## config.mk

```make
export PLATFORM = asap7
export DESIGN_NAME = counter_seq_ctrl
export DESIGN_NICKNAME = d
export VERILOG_FILES = /design/src/rtl/counter_seq_ctrl.sv
export SDC_FILE = /design/constraint.sdc
export NUM_CORES = 1
export LEC_CHECK = 0
export BUFFER_PORTS_ARGS = -buffer_cell BUFx3_ASAP7_75t_R
export CAP_MARGIN = 10
export CELL_PAD_IN_SITES_DETAIL_PLACEMENT = 0
export CELL_PAD_IN_SITES_GLOBAL_PLACEMENT = 1
export CORE_ASPECT_RATIO = 1.4
export CORE_MARGIN = 1.2
export CORE_UTILIZATION = 35
export CORNER = BC
export CTS_CLUSTER_DIAMETER = 10
export DETAILED_ROUTE_END_ITERATION = 7
export PLACE_DENSITY_LB_ADDON = 0.1
export RECOVER_POWER = 100
export SYNTH_ARGS = -nofsm -noshare
export SYNTH_HDL_FRONTEND = slang
export SYNTH_SLANG_ARGS = --single-unit
```

## constraint.sdc

```tcl
# times in ps, capacitances in fF
create_clock -name clk -period 400 [get_ports clk]
set_input_delay 60 -clock clk [delete_from_list [all_inputs] [get_ports clk]]
set_output_delay 60 -clock clk [all_outputs]
set_load 2 [all_outputs]
```

## src/rtl/counter_seq_ctrl.sv

```systemverilog
// counter_seq_ctrl: two-requester load/run/done sequencer for an external counter (COUNTER_SEQ_RR_EN selects round-robin tie-break)
module counter_seq_ctrl #(
  parameter int WIDTH = 8,
  parameter int RUN_W = 8
) (
  input  logic             clk,
  input  logic             clr,
  input  logic             req0,
  input  logic             req1,
  input  logic [WIDTH-1:0] val0,
  input  logic [WIDTH-1:0] val1,
  input  logic [RUN_W-1:0] len0,
  input  logic [RUN_W-1:0] len1,
  output logic             gnt0,
  output logic             gnt1,
  output logic             l,
  output logic             s_s,
  output logic [WIDTH-1:0] d,
  input  logic [WIDTH-1:0] c,
  output logic [WIDTH-1:0] result,
  output logic             done,
  output logic             busy,
  output logic             owner
);
  typedef enum logic [1:0] {IDLE, LOAD, RUN, DONE} state_t;
  state_t           state_q;
  logic [RUN_W-1:0] cnt_q;
  logic [WIDTH-1:0] d_q, result_q;
  logic             gnt0_q, gnt1_q, l_q, s_s_q, done_q, busy_q, owner_q;
  logic             win_d;
`ifdef COUNTER_SEQ_RR_EN
  logic             last_q;
  // tie goes to the requester not granted last; last_q resets to 1 so req0 wins first
  always_comb win_d = (req0 && req1) ? ~last_q : ~req0;
`else
  // fixed priority: req0 always wins
  always_comb win_d = ~req0;
`endif
  // sequencer FSM with every output registered
  always_ff @(posedge clk or negedge clr) begin
    if (!clr) begin
      state_q  <= IDLE;
      cnt_q    <= '0;
      d_q      <= '0;
      result_q <= '0;
      gnt0_q   <= 1'b0;
      gnt1_q   <= 1'b0;
      l_q      <= 1'b0;
      s_s_q    <= 1'b0;
      done_q   <= 1'b0;
      busy_q   <= 1'b0;
      owner_q  <= 1'b0;
`ifdef COUNTER_SEQ_RR_EN
      last_q   <= 1'b1;
`endif
    end else begin
      gnt0_q <= 1'b0;
      gnt1_q <= 1'b0;
      l_q    <= 1'b0;
      done_q <= 1'b0;
      case (state_q)
        IDLE: if (req0 || req1) begin
          state_q <= LOAD;
          busy_q  <= 1'b1;
          l_q     <= 1'b1;
          owner_q <= win_d;
          gnt0_q  <= ~win_d;
          gnt1_q  <= win_d;
          d_q     <= win_d ? val1 : val0;
          cnt_q   <= win_d ? len1 : len0;
`ifdef COUNTER_SEQ_RR_EN
          last_q  <= win_d;
`endif
        end
        LOAD: begin
          state_q <= (|cnt_q) ? RUN : DONE;
          s_s_q   <= |cnt_q;
          done_q  <= ~|cnt_q;
        end
        RUN: begin
          cnt_q <= cnt_q - 1'b1;
          if (cnt_q == RUN_W'(1)) begin
            state_q <= DONE;
            s_s_q   <= 1'b0;
            done_q  <= 1'b1;
          end
        end
        DONE: begin
          state_q  <= IDLE;
          busy_q   <= 1'b0;
          result_q <= c;
        end
        default: state_q <= IDLE;
      endcase
    end
  end
  assign gnt0   = gnt0_q;
  assign gnt1   = gnt1_q;
  assign l      = l_q;
  assign s_s    = s_s_q;
  assign d      = d_q;
  assign result = result_q;
  assign done   = done_q;
  assign busy   = busy_q;
  assign owner  = owner_q;
endmodule

```

==> impl_metrics.ini, run 1 <==
[setup_path]
cp-start-kind = register
r2r_cells = 5
slowest_stage = DFFASRHQNx1
critPathArrivalTime_ps = 289
worstPathRequired_ps = 424
cp_cell_sequence = INVx1 -> OR3x1 -> INVx1 -> OA211x2 -> AOI21x1
cp_common_cell = INVx1
crit_path_end_kind = register
max_stage_delay_ps = 74
rrSetupSlack_ps = 135
path_max_fanout = 13
crit_type = register to register

[finish]
num-fill-cells = 444
layout.nets = 332
num_antenna_cells = 0
final_cells = 362
fin_util_pct = 48.4
drive_above_1_share_pct = 36.5
design_area_sq_um = 35.0
register_area_sq_um = 12.5
area_growth_pct = 32.8
multi_input_area_sq_um = 11.1

[sta]
rsz0062_at_grt = no
fin_skew_ps = 2.91
finalHoldViolCount = 0
worstMarginPinSlew_ps = 148
worst_slack_ps = 135
holdWs_ps = 30.6
maxSlewHeadroom_pct = 53.7
fin_tns_setup_ps = 0
post-route-min-period_ps = 265
slew_viol_final = 0
setup_viol = 0
post-route-period-util_pct = 66.3
fmax_ghz = 3.77

[power]
p_per_area_nw_per_um2 = 19300
p_leak_nw = 16.2
ir_drop_v = 0.00352
p_total_uw = 675

[floorplan]
io_pins = 67
fp.dieH_um = 12.7
fp-row-count = 37
fp.dieW_um = 9.73
initial_core_util_pct = 36.4
dieArea_sq_um = 123
core_region_area_sq_um = 72.3

[global_routing]
grtUsageTotal_pct = 5.86
overflow = 0
grt_pass1_wl_um = 935
grt_max_degree = 34
grt_pass1_vias = 1981

[yosys]
postSynthCellCount = 191
syn_area_sq_um = 26.3
netlist.area_leader.share_pct = 47.5
synth_flop_cell = DFFASRHQNx1
ys_seq_elements = 33
ys_async_sr_fraction_pct = 100
synth_top_area_cell = DFFASRHQNx1
syn_area_per_cell_sq_um = 0.138
ys_types = 32
yosysMostFrequentCell = INVx1
yosysWarnings = 1
synth-seq-area-share_pct = 47.5
yosys-top-cells-area = DFFASRHQNx1 48%, AO21x1 7.0%, INVx1 6.3%
netlist_top_cells_count = 38 x INVx1, 33 x DFFASRHQNx1, 21 x AO21x1

[placed_design]
dpl.cell_count = 355
io_buffer_count = 66
post-dp-hpwl_um = 453
post-place-ws_ps = 176
gp_congestion = 0.514
place_area_sq_um = 34.9

[cts]
cts_setup_buffers = 0
cts_buffers = 5
postCtsHoldBufs = 0
clockBufferDepth = 2
post_cts_resized = 0
cts_max_level = 2
root_buffer = BUFx2
clk_pin_slew_worst_paths_ps = 22
cts_tree = done
cts_sinks = 33
clock_latency_ps = 37

[worst_hold_path]
min_path_cells = 2
min_path_type = input pin to register

[run_status]
status = finished, final reports clean

[drt]
viasPerCell = 5.48
detail_route.first_pass.iterations = 2
post_drt_wl_per_cell_um = 1.59
antenna_left = 0
wirelength_um = 577
vias = 1985
initialDrtViolationCount = 33
route.detailed.drc = 0

[run]
drv_cap = 0
[where the power goes]
group          leakage, nW  switching, mW  internal (mW)
Combinational         11.9          0.166          0.164
Sequential            3.85         0.0651          0.209
Clock                0.413         0.0396         0.0312
Total                 16.2          0.270          0.404
[worst paths after layout]
check                      startpoint        end
setup / recovery           state_q[0]       d[1]
min in group asynchronous         clr       d[2]
max in group asynchronous         clr  result[1]
hold / removal                   req1       gnt1
setup reg to reg           state_q[0]       d[1]
hold reg to reg                  busy       busy
[per-layer routing]
| layer | global-route usage [%] | vias to the layer above | routed length (um) |
|---|---|---|---|
| M1 | - | 787 | - |
| M2 | 11.7 | 1046 | 209 |
| M3 | 12.1 | 114 | 291 |
| M7 | 0 | - | 0 |
| M5 | 2.79 | 0 | 35 |
| M6 | 0 | 0 | 0 |
| M4 | 2.06 | 38 | 41 |
[critical path, delay by kind of cell, from the launching register on]
kind	cells	cell delay, ps
flip-flops	1	74
buffers and inverters	2	73
AND/OR/NAND/NOR	1	51
AO/OA/AOI/OAI	2	50
[cell families after synthesis]
logic type / share of synthesized area (%)
AOI/OAI and AO/OA: 23.4
and+or+nand+nor: 19.0
buffers and inverters: 9.97
DFF: 47.5
other: 0.166
[flip-flops by register name, summed over array words and instances (netlist names)]
| signal | cells |
|---|---|
| busy | 1 |
| result | 8 |
| l | 1 |
| d | 8 |
| owner | 1 |
| done | 1 |
| state_q | 2 |
| cnt_q | 8 |
| gnt1 | 1 |
| gnt0 | 1 |
| s_s | 1 |
[cell usage in the layout (no fill, tap or decap)]
| cell | instances |
|---|---|
| INVx1 | 39 |
| INVx2 | 1 |
| BUFx8 | 1 |
| AND4x1 | 1 |
| AND4x2 | 3 |
| OAI21x1 | 2 |
| AO21x1 | 21 |
| OA21x2 | 3 |
| OR3x1 | 5 |
| BUFx2 | 31 |
| AO22x1 | 1 |
| AND3x1 | 4 |
| BUFx3 | 41 |
| OR2x4 | 1 |
| OAI22x1 | 2 |
| AO221x1 | 2 |
| OR2x2 | 1 |
| AOI21x1 | 12 |
| AOI22x1 | 1 |
| AND2x2 | 10 |
| AND5x2 | 1 |
| OA211x2 | 11 |
| AND5x1 | 1 |
| NOR2x1 | 11 |
| NAND2x1 | 13 |
| AND3x2 | 1 |
| DFFASRHQNx1 | 33 |
| TIEHIx1 | 33 |
| AO32x1 | 2 |
[area by class of cell]
type                    count  share of cell area [%]
flip-flops and latches     33                    35.8
multi-input cells         109                    31.7
repair buffers             66                    15.5
well taps                  74                    6.17
inverters                  40                    5.04
tie cells                  33                    4.13
clock buffers               7                    1.75
(Power assumes the default switching activity.)
==> run 2: changes to the inputs <==
clock period = 260 ps   (was 400 ps; I/O delays follow)
==> impl_metrics.ini, run 2 (synthesized netlist as in run 1, its figures left out) <==
[floorplan]
fp.dieH_um = 12.7
core_region_area_sq_um = 72.3
fp.dieW_um = 9.73
fp-row-count = 37
initial_core_util_pct = 36.4
dieArea_sq_um = 123
io_pins = 67

[sta]
maxSlewHeadroom_pct = 65.9
worst_slack_ps = 62.4
post-route-min-period_ps = 198
fin_tns_setup_ps = 0
slew_viol_final = 0
fmax_ghz = 5.06
worstMarginPinSlew_ps = 109
post-route-period-util_pct = 76.0
finalHoldViolCount = 0
fin_skew_ps = 3.41
rsz0062_at_grt = no
setup_viol = 0

[drt]
post_drt_wl_per_cell_um = 1.62
viasPerCell = 5.58
detail_route.first_pass.iterations = 4
wirelength_um = 593
vias = 2042
antenna_left = 0
route.detailed.drc = 0
initialDrtViolationCount = 41

[finish]
multi_input_area_sq_um = 10.9
register_area_sq_um = 12.5
num-fill-cells = 446
final_common_cell = BUFx3
area_growth_pct = 34.4
drive_above_1_share_pct = 37.0
mostFrequentLayoutCells = 43 x BUFx3, 38 x INVx1, 33 x DFFASRHQNx1, 33 x TIEHIx1, 31 x BUFx2
num_antenna_cells = 0
layout.nets = 335

[global_routing]
overflow = 0
grt_pass1_wl_um = 965
grt_pass1_vias = 2026
grtUsageTotal_pct = 6.06
grt_max_degree = 34

[power]
switching_share_pct = 39.5
p_leak_nw = 16.7
power_switching_uw = 430
power_frac_comb_pct = 49.6
intPower_uw = 659
p_clk_share_pct = 13.7
ir_drop_v = 0.00561
p_seq_share_pct = 36.6
p_per_area_nw_per_um2 = 30800

[setup_path]
crit_type = register to register
cp-start-kind = register
worstPathRequired_ps = 284
crit_path_end_kind = register
critPathArrivalTime_ps = 222
path_max_fanout = 11

[placed_design]
io_buffer_count = 66
post-place-ws_ps = 82.4
post-dp-hpwl_um = 477
gp_congestion = 0.525

[cts]
clock_latency_ps = 38
cts_tree = done
cts_buffers = 5
post_cts_resized = 0
cts_sinks = 33
cts_max_level = 2
clockBufferDepth = 2
postCtsHoldBufs = 0
root_buffer = BUFx2
cts_setup_buffers = 0
clk_pin_slew_worst_paths_ps = 24

[run]
drv_cap = 0

[worst_hold_path]
min_path_type = input pin to register

[run_status]
status = finished, final reports clean
-- run 2: cell types whose count changed in the layout (fill, tap and decap cells not counted), sizes merged --
cell	delta
BUF	+3
INV	+1
-- run 2: path summary, 6_finish.rpt --
path	start	end	slack (ps)	depth (start not counted)
max in group asynchronous	clr	cnt_q[2]	221	1
max	state_q[0]	d[4]	62	5
min in group asynchronous	clr	d[2]	15	1
min reg2reg	busy	busy	39	1
max reg2reg	state_q[0]	d[4]	62	5
min	req1	gnt1	8	2
-- run 2: cell type report --
class,count,share of cell area (%)
multi-input cells,109,30.8
repair buffers,69,16.0
clock buffers,7,2.35
inverters,40,5.15
tie cells,33,4.08
clock inverters,1,0.247
well taps,74,6.10
flip-flops and latches,33,35.3
-- run 2: layer usage --
metal  vias to the layer above  wire length (um)  GRT usage (%)
M1                         794                 -              -
M2                        1089               203           11.5
M5                           0                43           3.52
M4                          41                39           1.64
M7                           -                 0              0
M6                           0                 0              0
M3                         118               306           12.9
-- run 2: stage by stage --
step / hold WS [ps] / utilization, % / power [mW] / std cells / cell area (sq um)
2_1_floorplan: 22.1 / - / 0.825 / 223 / 27.7
3_3_place_gp: 38.2 / 48.6 / 0.984 / 358 / 35.1
3_5_place_dp: 38.5 / 48.6 / 0.985 / 358 / 35.1
4_1_cts: 6.41 / 49.9 / 1.13 / 366 / 36.0
5_1_grt: 6.15 / 49.0 / 1.14 / 366 / 35.4
6_report: 7.92 / 49.0 / 1.09 / 366 / 35.4
-- run 2: power by group through the flow --
stage	Clock [mW]	Combinational, mW	Sequential [mW]
6_report	0.150	0.541	0.399
5_1_grt	0.158	0.573	0.405
4_1_cts	0.153	0.577	0.402
3_5_place_dp	0	0.576	0.409
3_3_place_gp	0	0.575	0.408
2_1_floorplan	0	0.425	0.399
-- run 2: worst max-delay path, stage by stage, from the launching register on --
cell and delay (ps):
DFFASRHQNx1 46, INVx1 22, OR3x1 56, INVx5 16, OA211x2 32, AOI21x1 9
